===== config.mk =====
export PLATFORM = ihp-sg13g2
export DESIGN_NAME = icache_miss_handler
export DESIGN_NICKNAME = d
export VERILOG_FILES = /design/src/rtl/icache_pkg.sv /design/src/rtl/icache_mshr_fifo.sv /design/src/rtl/icache_miss_handler.sv
export SDC_FILE = /design/constraint.sdc
export NUM_CORES = 1
export LEC_CHECK = 0
export ABC_CLOCK_PERIOD_IN_PS = 15500
export BUFFER_PORTS_ARGS = -buffer_cell sg13g2_buf_2
export CORE_AREA = 18 18 374 377
export DETAILED_ROUTE_END_ITERATION = 12
export DIE_AREA = 0 0 392 395
export GPL_TIMING_DRIVEN = 0
export PLACE_DENSITY = 0.67
export SLEW_MARGIN = 20
export SYNTH_ARGS = -nofsm -noshare
export SYNTH_HDL_FRONTEND = slang
export SYNTH_SLANG_ARGS = --single-unit

===== constraint.sdc =====
create_clock -name clk -period 15.5 [get_ports clk]
set_clock_uncertainty 0.1 [all_clocks]
set_input_delay 3.1 -clock clk [delete_from_list [all_inputs] [get_ports clk]]
set_output_delay 3.1 -clock clk [all_outputs]
set_load 0.02 [all_outputs]

===== src/rtl/icache_pkg.sv =====
// Shared icache definitions: miss-handler FSM states, f2 op codes and address field widths.
package icache_pkg;

  typedef enum logic [1:0] {
    IDLE,
    REQ,
    WAIT,
    FILL
  } ic_state_e;

  localparam logic [2:0] IC_OP_FILL  = 3'b100;
  localparam logic [2:0] IC_OP_FETCH = 3'b001;

  localparam int unsigned IC_SET_CNT    = 1024;
  localparam int unsigned IC_CACHE_LINE = 512;
  localparam int unsigned IC_ADDR_SZ    = 32;

  localparam int unsigned IC_IDX_W       = $clog2(IC_SET_CNT);
  localparam int unsigned IC_OFF_W       = $clog2(IC_CACHE_LINE);
  localparam int unsigned IC_TAG_W       = IC_ADDR_SZ - IC_IDX_W - IC_OFF_W;
  localparam int unsigned IC_LINE_ADDR_W = IC_TAG_W + IC_IDX_W;

endpackage


===== src/rtl/icache_mshr_fifo.sv =====
// Circular FIFO of outstanding miss line addresses with per-entry valid,
// parallel line match and flush-clear that can optionally spare the in-flight head.
module icache_mshr_fifo #(
  parameter int unsigned DEPTH  = 2,
  parameter int unsigned LINE_W = 23
) (
  input  logic              clk,
  input  logic              rst,
  input  logic              push_in,
  input  logic [LINE_W-1:0] push_line_in,
  input  logic              pop_in,
  input  logic              flush_in,
  input  logic              keep_head_in,
  input  logic [LINE_W-1:0] cmp_line_in,
  input  logic              head_excl_in,
  output logic              match_out,
  output logic              full_out,
  output logic              any_valid_out,
  output logic              head_valid_out,
  output logic [LINE_W-1:0] head_line_out
);

  localparam int unsigned PTR_W = $clog2(DEPTH);

  logic [LINE_W-1:0] line_q [DEPTH];
  logic [LINE_W-1:0] line_d [DEPTH];
  logic [DEPTH-1:0]  valid_q, valid_d;
  logic [PTR_W-1:0]  head_q, head_d, tail_q, tail_d;

  // Entries are contiguous from head, so the tail slot is occupied only when full.
  assign full_out       = valid_q[tail_q];
  assign any_valid_out  = |valid_q;
  assign head_valid_out = valid_q[head_q];
  assign head_line_out  = line_q[head_q];

  always_comb begin
    match_out = 1'b0;
    for (int unsigned i = 0; i < DEPTH; i++) begin
      if (valid_q[PTR_W'(i)] && (line_q[PTR_W'(i)] == cmp_line_in) &&
          !(head_excl_in && (PTR_W'(i) == head_q))) begin
        match_out = 1'b1;
      end
    end
  end

  always_comb begin
    valid_d = valid_q;
    head_d  = head_q;
    tail_d  = tail_q;
    for (int unsigned i = 0; i < DEPTH; i++) begin
      line_d[i] = line_q[i];
    end
    if (pop_in) begin
      valid_d[head_q] = 1'b0;
      head_d          = head_q + PTR_W'(1);
    end
    if (push_in) begin
      valid_d[tail_q] = 1'b1;
      line_d[tail_q]  = push_line_in;
      tail_d          = tail_q + PTR_W'(1);
    end
    if (flush_in) begin
      valid_d = '0;
      if (keep_head_in && !pop_in) begin
        valid_d[head_q] = valid_q[head_q];
        tail_d          = head_q + PTR_W'(1);
      end else begin
        tail_d = head_d;
      end
    end
  end

  always_ff @(posedge clk or posedge rst) begin
    if (rst) begin
      valid_q <= '0;
      head_q  <= '0;
      tail_q  <= '0;
      for (int unsigned i = 0; i < DEPTH; i++) begin
        line_q[i] <= '0;
      end
    end else begin
      valid_q <= valid_d;
      head_q  <= head_d;
      tail_q  <= tail_d;
      for (int unsigned i = 0; i < DEPTH; i++) begin
        line_q[i] <= line_d[i];
      end
    end
  end

endmodule


===== src/rtl/icache_miss_handler.sv =====
// Icache miss handler: merges duplicate line misses, issues one L2 line read at a time
// and returns each line to f2 as an L2 fill.
module icache_miss_handler
  import icache_pkg::*;
#(
  parameter int unsigned SET_CNT    = IC_SET_CNT,
  parameter int unsigned CACHE_LINE = IC_CACHE_LINE,
  parameter int unsigned ADDR_SZ    = IC_ADDR_SZ,
  parameter int unsigned MSHR_DEPTH = 2
) (
  input  logic                  clk,
  input  logic                  rst,
  input  logic                  miss_valid_in,
  input  logic [ADDR_SZ-1:0]    miss_addr_in,
  output logic                  miss_ready_out,
  input  logic                  flush_in,
  output logic                  l2_req_valid_out,
  output logic [ADDR_SZ-1:0]    l2_req_addr_out,
  input  logic                  l2_req_ready_in,
  input  logic                  l2_resp_valid_in,
  input  logic [CACHE_LINE-1:0] l2_resp_data_in,
  output logic                  fill_valid_out,
  output logic [ADDR_SZ-1:0]    fill_addr_out,
  output logic [CACHE_LINE-1:0] fill_data_out,
  output logic [2:0]            fill_op_out,
  input  logic                  fill_ready_in,
  output logic                  busy_out
);

  localparam int unsigned OFF_W  = $clog2(CACHE_LINE);
  localparam int unsigned IDX_W  = $clog2(SET_CNT);
  localparam int unsigned TAG_W  = ADDR_SZ - OFF_W - IDX_W;
  localparam int unsigned LINE_W = TAG_W + IDX_W;

  ic_state_e             state_q, state_d;
  logic                  squash_q, squash_d;
  logic                  req_valid_q, req_valid_d;
  logic                  fill_valid_q, fill_valid_d;
  logic [ADDR_SZ-1:0]    line_addr_q, line_addr_d;
  logic [CACHE_LINE-1:0] line_q, line_d;
  logic [2:0]            fill_op_q, fill_op_d;

  logic [LINE_W-1:0] miss_line, head_line;
  logic              head_valid, any_valid, full, match;
  logic              push, pop, keep_head;
  logic              unused_off;

  assign miss_line      = {miss_addr_in[ADDR_SZ-1 -: TAG_W], miss_addr_in[OFF_W +: IDX_W]};
  assign unused_off     = ^miss_addr_in[OFF_W-1:0];
  assign miss_ready_out = !flush_in && (!full || match);
  assign push           = miss_valid_in && miss_ready_out && !match;

  icache_mshr_fifo #(
    .DEPTH  (MSHR_DEPTH),
    .LINE_W (LINE_W)
  ) u_mshr (
    .clk            (clk),
    .rst            (rst),
    .push_in        (push),
    .push_line_in   (miss_line),
    .pop_in         (pop),
    .flush_in       (flush_in),
    .keep_head_in   (keep_head),
    .cmp_line_in    (miss_line),
    .head_excl_in   (squash_q),
    .match_out      (match),
    .full_out       (full),
    .any_valid_out  (any_valid),
    .head_valid_out (head_valid),
    .head_line_out  (head_line)
  );

  always_comb begin
    state_d     = state_q;
    squash_d    = squash_q;
    line_addr_d = line_addr_q;
    line_d      = line_q;
    pop         = 1'b0;
    keep_head   = 1'b0;
    case (state_q)
      IDLE: begin
        if (head_valid && !flush_in) begin
          state_d     = REQ;
          line_addr_d = {head_line, {OFF_W{1'b0}}};
        end
      end
      REQ: begin
        // A handshake in the flush cycle already reached L2, so it is tracked as squashed.
        if (l2_req_ready_in) begin
          state_d   = WAIT;
          squash_d  = flush_in;
          keep_head = 1'b1;
        end else if (flush_in) begin
          state_d = IDLE;
        end
      end
      WAIT: begin
        keep_head = 1'b1;
        if (l2_resp_valid_in) begin
          line_d   = l2_resp_data_in;
          squash_d = 1'b0;
          if (squash_q || flush_in) begin
            state_d = IDLE;
            pop     = 1'b1;
          end else begin
            state_d = FILL;
          end
        end else if (flush_in) begin
          squash_d = 1'b1;
        end
      end
      FILL: begin
        if (flush_in) begin
          state_d = IDLE;
        end else if (fill_ready_in) begin
          state_d = IDLE;
          pop     = 1'b1;
        end
      end
      default: state_d = IDLE;
    endcase
    req_valid_d  = (state_d == REQ);
    fill_valid_d = (state_d == FILL);
    fill_op_d    = fill_valid_d ? IC_OP_FILL : '0;
  end

  always_ff @(posedge clk or posedge rst) begin
    if (rst) begin
      state_q      <= IDLE;
      squash_q     <= 1'b0;
      req_valid_q  <= 1'b0;
      fill_valid_q <= 1'b0;
      line_addr_q  <= '0;
      line_q       <= '0;
      fill_op_q    <= '0;
    end else begin
      state_q      <= state_d;
      squash_q     <= squash_d;
      req_valid_q  <= req_valid_d;
      fill_valid_q <= fill_valid_d;
      line_addr_q  <= line_addr_d;
      line_q       <= line_d;
      fill_op_q    <= fill_op_d;
    end
  end

  assign l2_req_valid_out = req_valid_q;
  assign l2_req_addr_out  = line_addr_q;
  assign fill_valid_out   = fill_valid_q;
  assign fill_addr_out    = line_addr_q;
  assign fill_data_out    = line_q;
  assign fill_op_out      = fill_op_q;
  assign busy_out         = any_valid || (state_q != IDLE);

  a_resp_only_in_wait: assert property (
    @(posedge clk) disable iff (rst) l2_resp_valid_in |-> (state_q == WAIT)
  );

endmodule

# [After elaboration in Yosys (flattened, before gate mapping)]
# Index checks and enable logic that the tools add are counted.
[totals] ff_bits=593 input_bits=551 out_inout_bits=583 elab_cells=112
[classes] n_addsub=2 n_lt_le_gt_ge=7 n_eq_ne=9 mux=44 bitwise_logic=7 reduce_logical=31
[ops] cell="23-bit two-way mux" n=4
[ops] cell="46-bit bitwise mux" n=1
[ops] cell="23-bit equality test" n=2
[ops] cell="23-bit demux with 1-bit select" n=1
[ops] cell="2-bit two-way mux" n=11
[ops] cell="1-bit two-way mux" n=20
[ops] cell="1-bit logical AND" n=14
[ops] cell="2-bit case mux with 4 select lines" n=1
[ops] cell="2-bit equality test (second input constant)" n=3
[ops] cell="1-bit zero test" n=6
[ops] cell="1-bit case mux with 2 select lines" n=3
[ops] cell="2-bit nonzero test" n=3
[ops] cell="2-bit bitwise AND" n=2
[ops] cell="2-bit by 1-bit equality test with 1-bit output (second input constant)" n=2
[ops] cell="2-bit >= comparator (second input constant)" n=2
[ops] cell="1-bit by 2-bit < comparator with 1-bit output (second input constant)" n=2
[ops] cell="1-bit NOT with 2-bit output" n=2
[ops] cell="2-bit AND reduction" n=2
[ops] cell="1-bit logical OR" n=3
[ops] cell="3-bit two-way mux" n=1
[ops] cell="3-bit inequality test (second input constant)" n=1
[ops] cell="3-bit AND reduction" n=1
[ops] cell="1-bit adder (second input constant)" n=2
[ops] cell="1-bit demux with 1-bit select" n=2
[ops] cell="other kinds (8)" n=9

# [Logic depth before layout (Yosys ltp)]
# Gate-level depths: netlist of the first run.
[depth] ltp_word=12 mapped_depth=9

# [Hierarchy]
# Synthesis of the first run repeated with hierarchy kept, for this count alone.
[hier_totals] hier_cells=1431 area_unflattened_um2=44249.5
[by_module_without_submodules] module="icache_miss_handler" n_inst=1 cells_each=1216 area_each_um2=39370.6 seq_area_each_um2=26454.0
[by_module_without_submodules] module="icache_mshr_fifo" n_inst=1 cells_each=215 area_each_um2=4878.9 seq_area_each_um2=2449.4

# [Worst setup path before layout of the first run]
# No wires, ideal clock.
[synth_timing] kind="input to output" startpoint="input port miss_addr_in[24]" endpoint="output port miss_ready_out" arrival_time_ns=3.798 required_time_ns=12.300 setup_slack_ns=8.502 cell_stages=5 path_buffers=0 path_cell_list="xnor2_1 nand4_1 nor4_2 a22oi_1 a21oi_1"
[synth_between] elab_chain_len=7
[synth_lines] item="start: declaration" line_no="icache_miss_handler.sv:14" rtl="input logic [ADDR_SZ-1:0] miss_addr_in,"
[synth_lines] item="23-bit equality test" line_no="icache_mshr_fifo.sv:39" rtl="if (valid_q[PTR_W'(i)] && (line_q[PTR_W'(i)] == cmp_line_in) &&"
[synth_lines] item="1-bit logical AND (2 in a row)" line_no="icache_mshr_fifo.sv:39"
[synth_lines] item="1-bit two-way mux" line_no="icache_mshr_fifo.sv:39"
[synth_lines] item="1-bit two-way mux *" line_no="icache_mshr_fifo.sv:39"
[synth_lines] item="1-bit logical OR *" line_no="icache_miss_handler.sv:50" rtl="assign miss_ready_out = !flush_in && (!full || match);"
[synth_lines] item="1-bit logical AND *" line_no="icache_miss_handler.sv:50"
[synth_lines] item="end: declaration" line_no="icache_miss_handler.sv:15" rtl="output logic miss_ready_out,"
# Mark *: on every way between the ends. The rest lies on a longest branch, timed or not.

# [Worst setup path in the final report of the first run]
[layout_timing] startpoint="input port miss_addr_in[27]" endpoint="output port miss_ready_out"
# The elaborated chain is that of the path after synthesis.

==> results.md, run 1 <==
* TritonCTS clock tree: built
* Largest net degree at the start of global routing at 17
* Most used cell, CP: buf_2
* Placed cell area at 53840 um2
* R2R Path End: fill_data_out[324]
* Register area at 28900 um2
* Leakage at 4772 nW
* Yosys warning count at 1
* Post-DP HPWL at 124.2 mm
* Share of post-route cells with drive strength above 1 at 44.66%
* FF-to-FF Start: state_q[0]
* Mux contribution to synthesized area at 23.94%
* Post-synthesis xor/xnor area fraction at 1.676%
* Mapped Area at 42430 um2
* Reg clk slew, reported paths at 20 ps
* Required time at the worst-slack endpoint at 12300 ps
* Metal3 WL post-DR at 66.47 mm
* Crit path launch type: input pin
* HP Start: fill_addr_out[19]
* CP max FO at 4
* GRT overflow at 0
* Final Instance Count excl. Fillers at 2877
* Initial core utilization at 33.57%
* Endpoint, Worst Hold: fill_addr_out[19]
* Hold Path Depth at 2
* Top FF cell, synth: dfrbpq_1
* WP data arrival at 4130 ps
* Final instance area at 58260 um2
* Final Setup Violations at 0
* Max_slew headroom at 84.24%
* Overall routed net length at 144.6 mm
* Worst IR Drop VDD at 1.376 mV
* Post-synthesis register bit count at 590
* Total length of routed Metal4 wires at 2.472 mm
* Worst path slowest cell: nand4_1
* Multi-input gate area at 12300 um2
* Vias per inst at 6.042
* Total core area at 126400 um2
* Initial antenna violation count at 6
* Max layer used: Metal5
* Routed Antenna Nets at 0
* Pins over their fanout limit at 1
* Gate Count Post-Synth at 1480
* Setup_tns at 0 ps
* Final period utilization at 47.32%
* Clock tree root driver cell: buf_16
* Vias in the first global route at 19120
* Result of the run: finished, violations left
* Largest family of logic cells by synthesized area: multiplexers
* I/O Pins at 1134
* RSZ-0062 raised after global routing: false
* First-pass GRT wire length at 190.7 mm
* Avg Synthesized Cell Area at 28.67 um2
* Area grow syn2layout at 37.32%
* H-tree Lvls at 4
* Drt drc at 0
* Worst-Margin Slew at 395.1 ps
* Row count at 94
* WL per Instance at 50.27 um
* Crit-path cells: buf_2 -> xnor2_1 -> nand4_1 -> nor4_2 -> a22oi_1 -> a21oi_1 -> buf_2
* Routed length on Metal2 at 75.56 mm
* RePlAce Congestion at 0.6751
* Critical path class: input pin to primary output
* Register area share after synthesis at 68.12%
* Fillers at 7024
* Die Span Y at 395 um
* Clock Path Buffers at 3
* Gr usage total at 11.64%
* Slew Limit Fails at 0
* Final min period at 7335 ps
* Clk Latency, worst-skew pair at 310 ps
* Flop2flop setup slack at 13300 ps
* Final-report hold violation count at 0
* Via count at 17380
* Clk sinks at 590
* Simple-Gate Fraction of Synth Area at 1.976%
* PD cells at 117.6 nW/um2
* IO Port Bufs at 1103
* Drt pass-1 iters at 4
* Number of buffers created by CTS at 91
* Hold_buf cts at 0
* Die width at 392 um
* Critical path's largest stage delay at 230 ps
* Number of cells on the worst reg-to-reg path at 10
* Synth unique cells at 28
* Max Cap Viol at 0
* Post-CTS setup repair buffer count at 0
* Failing checks: max-fanout violations
* Compound-Gate Fraction of Synth Area at 1.390%
* Hold crit path type: flip-flop to flip-flop
* Post-CTS resize count at 0
* CP endpoint kind: primary output
* Placed cells at 2777
* Nets at 3421
* Fmax at 136.3 MHz
* Well tap count at 0
* Die ar. at 154800 um2
* Initial DRC count at 879
-- cells in the mapped netlist (all sizes together), types with 6 or more instances --
library cell,instances,share of area (%)
and2,24,0.51
a21oi,29,0.62
dfrbpq,590,68
xnor2,45,1.5
nand4,12,0.31
nand2,29,0.50
inv,6,0.081
o21ai,32,0.68
mux2,559,24
buf,122,2.8
-- placed cells by master, fill, tap and decap left out, drive strengths merged --
| master | synthesis | final |
|---|---|---|
| or4 | 2 | 2 |
| buf | 122 | 1497 |
| nand2b | 2 | 2 |
| a21oi | 29 | 29 |
| antennanp | 0 | 2 |
| nand2 | 29 | 29 |
| nand3 | 4 | 4 |
| dfrbpq | 590 | 590 |
| xor2 | 4 | 4 |
| a221oi | 1 | 1 |
| nor2b | 1 | 1 |
| nand4 | 12 | 12 |
| and2 | 24 | 24 |
| o21ai | 32 | 32 |
| tielo | 1 | 20 |
| or2 | 4 | 4 |
| inv | 6 | 7 |
| nor3 | 1 | 1 |
| a22oi | 2 | 2 |
| nor2 | 4 | 4 |
| xnor2 | 45 | 45 |
| mux2 | 559 | 559 |
| nand3b | 2 | 2 |
| nor4 | 4 | 4 |
-- critical path, delay by kind of cell --
kind | cells | cell delay, ps
simple gates | 2 | 420
compound gates | 2 | 280
xor+xnor | 1 | 110
buf+inv | 2 | 230
-- logic make-up (layout without fill, tap and decap cells) --
kind of cell,count (synthesis),after routing
DFF,590,590
muxes,559,559
buffers and inverters,128,1504
and+or+nand+nor,89,89
AOI/OAI and AO/OA,64,64
xor gates and xnor gates,49,49
other,1,22
-- routing by layer --
metal	global-route usage, %	up-vias
Metal2	27.68	8640
Metal5	0.03067	-
Metal1	-	8444
Metal4	0.3554	12
Metal3	19.34	288
-- where the power goes --
group | internal (mW) | total, mW | switching [mW]
registers | 3.11 | 3.39 | 0.289
logic | 0.963 | 2.07 | 1.11
clock network | 0.909 | 1.38 | 0.470
-- how the worst max path moves through the flow --
stage / startpoint / to / depth (start not counted)
after detailed placement: miss_addr_in[27] / miss_ready_out / 7
final: miss_addr_in[27] / miss_ready_out / 7
after global placement: rst / fill_addr_out[20] / 2
after floorplan: rst / fill_addr_out[10] / 1
after global routing: miss_addr_in[27] / miss_ready_out / 7
after CTS: miss_addr_in[27] / miss_ready_out / 7
-- area by class of cell --
cell class              count  share of cell area [%]
tie cells                  20                  0.2491
multi-input cells         761                   21.11
repair buffers           1278                   19.36
flip-flops and latches    590                   49.61
plain buffers             122                   2.037
inverters                   6                 0.05917
clock buffers              97                   7.552
clock inverters             1                 0.01246
diodes                      2                 0.01869
-- sequential cells by signal (all words and copies together) (netlist names) --
register          count
fill_addr_out        23
fill_op_out           1
state_q               2
squash_q              1
u_mshr.valid_q        2
u_mshr.head_q         1
l2_req_valid_out      1
u_mshr.tail_q         1
u_mshr.line_q        46
fill_data_out       512
-- through the flow --
| stage | hold slack, ps | power (mW) | worst slack, ps | utilization (%) |
|---|---|---|---|---|
| 2_1_floorplan | 198.0 | 4.550 | 2193 | - |
| 3_3_place_gp | 185.8 | 5.539 | -1466 | 41.60 |
| 3_5_place_dp | 183.5 | 5.482 | 8146 | 42.60 |
| 4_1_cts | 201.0 | 6.870 | 8137 | 46.09 |
| 5_1_grt | 213.1 | 7.095 | 8065 | 46.10 |
| 6_report | 195.3 | 6.850 | 8165 | 46.10 |
Note: power is estimated with default switching activity, not from simulation.
==> inputs of run 2 (changes only) <==
--- a/config.mk
+++ b/config.mk
@@ -5,13 +5,14 @@
 export SDC_FILE = /design/constraint.sdc
 export NUM_CORES = 1
 export LEC_CHECK = 0
-export ABC_CLOCK_PERIOD_IN_PS = 15500
+export ABC_AREA = 1
+export ABC_CLOCK_PERIOD_IN_PS = 7100
 export BUFFER_PORTS_ARGS = -buffer_cell sg13g2_buf_2
-export CORE_AREA = 18 18 374 377
+export CORE_AREA = 18 18 375 378
 export DETAILED_ROUTE_END_ITERATION = 12
-export DIE_AREA = 0 0 392 395
+export DIE_AREA = 0 0 393 396
 export GPL_TIMING_DRIVEN = 0
-export PLACE_DENSITY = 0.67
+export PLACE_DENSITY = 0.68
 export SLEW_MARGIN = 20
 export SYNTH_ARGS = -nofsm -noshare
 export SYNTH_HDL_FRONTEND = slang
==> constraint.sdc (replaced) <==
create_clock -name clk -period 7.1 [get_ports clk]
set_clock_uncertainty 0.1 [all_clocks]
set_input_delay 1.42 -clock clk [delete_from_list [all_inputs] [get_ports clk]]
set_output_delay 1.42 -clock clk [all_outputs]
set_load 0.02 [all_outputs]
==> run 2 against run 1 <==
Net effect: the flow still finishes with violations (max-fanout violations); clock power rose by 120%; cell area is 1.4% higher; die area rose by 0.51%; first-iteration DRC count down 8.2%; routed wire length down 2.6%; largest power group unchanged.
==> results.md, run 2 <==
* Top cells by area, synth: dfrbpq_1, mux2_1, o21ai_1, nand2_1, buf_1
* Clk sinks at 590 (unchanged)
* Max_slew headroom at 84.14% (-0.10 points)
* Most frequent cells in the layout: buf_2, dfrbpq_1, mux2_1
* RSZ-0062 raised after global routing: false
* Metal2 Use GR at 26.38% (-1.3 points)
* GRT overflow at 0 (unchanged)
* Total core area at 128100 um2 (+1.3%)
* Synth top area share at 66.69% (-1.4 points)
* TritonCTS clock tree: built
* FF-to-FF Start: state_q[1]
* Die Span Y at 396 um (+0.25%)
* Die ar. at 155600 um2 (+0.51%)
* Number of buffers created by CTS at 91 (unchanged)
* Avg Synthesized Cell Area at 26.55 um2 (-7.4%)
* Most Crowded Layer GR: Metal2
* Pins over their fanout limit at 1 (unchanged)
* Post-CTS resize count at 0 (unchanged)
* Vias in the first global route at 19390 (+1.4%)
* Initial core utilization at 33.84% (+0.27 points)
* Ant. Diodes at 0 (-2)
* I/O Pins at 1134 (unchanged)
* Final min period at 3842 ps
* Mapped Area at 43340 um2 (+2.1%)
* PD cells at 251.7 nW/um2 (+110%)
* Final Setup Violations at 0 (unchanged)
* Post-DP HPWL at 118.8 mm (-4.4%)
* Yosys warning count at 1 (unchanged)
* Top-count cell post-synth: dfrbpq_1
* Leakage at 4818 nW (+0.97%)
* Required time at the worst-slack endpoint at 5580 ps (-6720 ps)
* Routed Antenna Nets at 0 (unchanged)
* Gate Count Post-Synth at 1632 (+10%)
* Hold crit path type: flip-flop to flip-flop
* Post-synthesis register bit count at 590 (unchanged)
* Die width at 393 um (+0.26%)
* Final period utilization at 54.11%
* Register area share after synthesis at 66.69% (-1.4 points)
* Final instance area at 59090 um2 (+1.4%)
* Post-CTS setup repair buffer count at 0 (unchanged)
* Via count at 17730 (+2.0%)
* IO Port Bufs at 1099 (-0.36%)
* Worst-Margin Slew at 397.6 ps (+2.508 ps)
* Fmax at 260.3 MHz
* Result of the run: finished, violations left
* Gr usage total at 11.30% (-0.34 points)
* Critical path class: input pin to primary output
* Row count at 95 (+1.1%)
* HP Start: u_mshr.line_q[18]
* Failing checks: max-fanout violations
* Hold WS at 196.5 ps (+1.125 ps)
* Max Cap Viol at 0 (unchanged)
* RePlAce Congestion at 0.6378 (-5.5%)
* Crit path launch type: input pin
* Share of post-route cells with drive strength above 1 at 43.80% (-0.86 points)
* Max FFs per register at 512 (unchanged)
* Nets at 3564 (+4.2%)
* Slew Limit Fails at 0 (unchanged)
* Placed cell area at 54680 um2 (+1.6%)
* Clk Latency, worst-skew pair at 360 ps (+50 ps)
* Post-synth top cells: dfrbpq_1, mux2_1, nand2_1
* Most common cell after layout, fill and taps aside: buf_2
* Initial DRC count at 807 (-8.2%)
* Overall routed net length at 140.8 mm (-2.6%)
* First-pass GRT wire length at 188.3 mm (-1.3%)
* Final-report hold violation count at 0 (unchanged)
* Area grow syn2layout at 36.35%
* Clock tree root driver cell: buf_16
* Largest net degree at the start of global routing at 17 (unchanged)
* Well tap count at 0 (unchanged)
* H-tree Lvls at 4 (unchanged)
* Worst IR Drop VDD at 3.337 mV (+140%)
* Metal4 GRT Util at 0.3519% (-0.0035 points)
* Vias per inst at 5.876 (-2.8%)
* Drt drc at 0 (unchanged)
* CP endpoint kind: primary output
* WL per Instance at 46.65 um (-7.2%)
* Reg clk slew, reported paths at 30 ps (about the same)
* Hold_buf cts at 0 (unchanged)
* Top FF cell, synth: dfrbpq_1
* Synth unique cells at 30 (+7.1%)
* Initial antenna violation count at 2 (-4)
* Post-synth top area cell: dfrbpq_1
* WP data arrival at 2320 ps (-1810 ps)
* GR Layer Usage Metal3 at 19.10% (-0.24 points)
* Clock Path Buffers at 3 (unchanged)
* Drt pass-1 iters at 5 (+1)
* CP max FO at 3 (-1)
* Crit path launch: miss_addr_in[15]
-- run 2: cell count changes after synthesis, moves of 27 or more --
cell,change
nand2_2,+31
buf_2,-34
nor2_1,+27
buf_1,+30
o21ai_1,+54
mux2_1,-30
nand2_1,+66
-- run 2: path summary, 6_finish.rpt --
kind	end	slack, ps	depth (start not counted)
worst max-delay path	miss_ready_out	3260	11
worst min-delay path	u_mshr.line_q[18]	200	2
worst max register to register	fill_data_out[152]	4920	11
worst min register to register	u_mshr.line_q[18]	200	2
max in group asynchronous	fill_data_out[214]	3990	8
min in group asynchronous	fill_op_out[2]	1650	4
-- run 2: layout make-up --
class                      instances  area [um2]
inverter                          53       377.4
sequential                       590       28900
clock buffer                      97        4400
timing repair buffer            1269       11200
clock inverter                     1       7.258
buffer                           131        1475
fill                            7148       68980
multi-input combinational        857       12580
tie                               20       145.2
-- run 2: kinds of logic after synthesis --
| group | after synthesis | synth area share (%) |
|---|---|---|
| buf+inv | 184 | 4.270 |
| simple gates | 206 | 4.061 |
| compound gates | 103 | 2.240 |
| mux | 521 | 21.81 |
| flops | 590 | 66.69 |
| xor+xnor | 27 | 0.9043 |
| other cells | 1 | 0.01675 |
-- run 2: report_power, final --
part	internal (mW)	switching (mW)
sequential	6.74	0.616
clock	1.98	1.04
combinational	2.09	2.40
total	10.8	4.05
-- run 2: through the flow --
stage	power, mW	TNS [ps]	utilization, %	instances	setup WS [ps]
final	14.87	0	46.14	3018	3258
after global routing	15.38	0	46.14	3018	3154
after CTS	14.90	0	46.14	3018	3243
after detailed placement	11.87	0	42.70	2920	3249
after global placement	11.89	-1012760	41.73	2750	-2216
after floorplan	9.809	0	-	1651	396.7
-- run 2: worst max-delay path, stage by stage --
cell	delay [ps]
buf_2	70
inv_2	40
nand2_1	60
nand2_1	70
nor3_2	120
nand2_1	90
nor2_2	70
nand2_2	60
nand3_1	80
and2_1	110
buf_2	120
-- run 2: routing by layer --
layer   up-vias  wire length (um)
Metal5        -                36
Metal4        4              2864
Metal3      250             66110
Metal1     8794                 -
Metal2     8686             71800
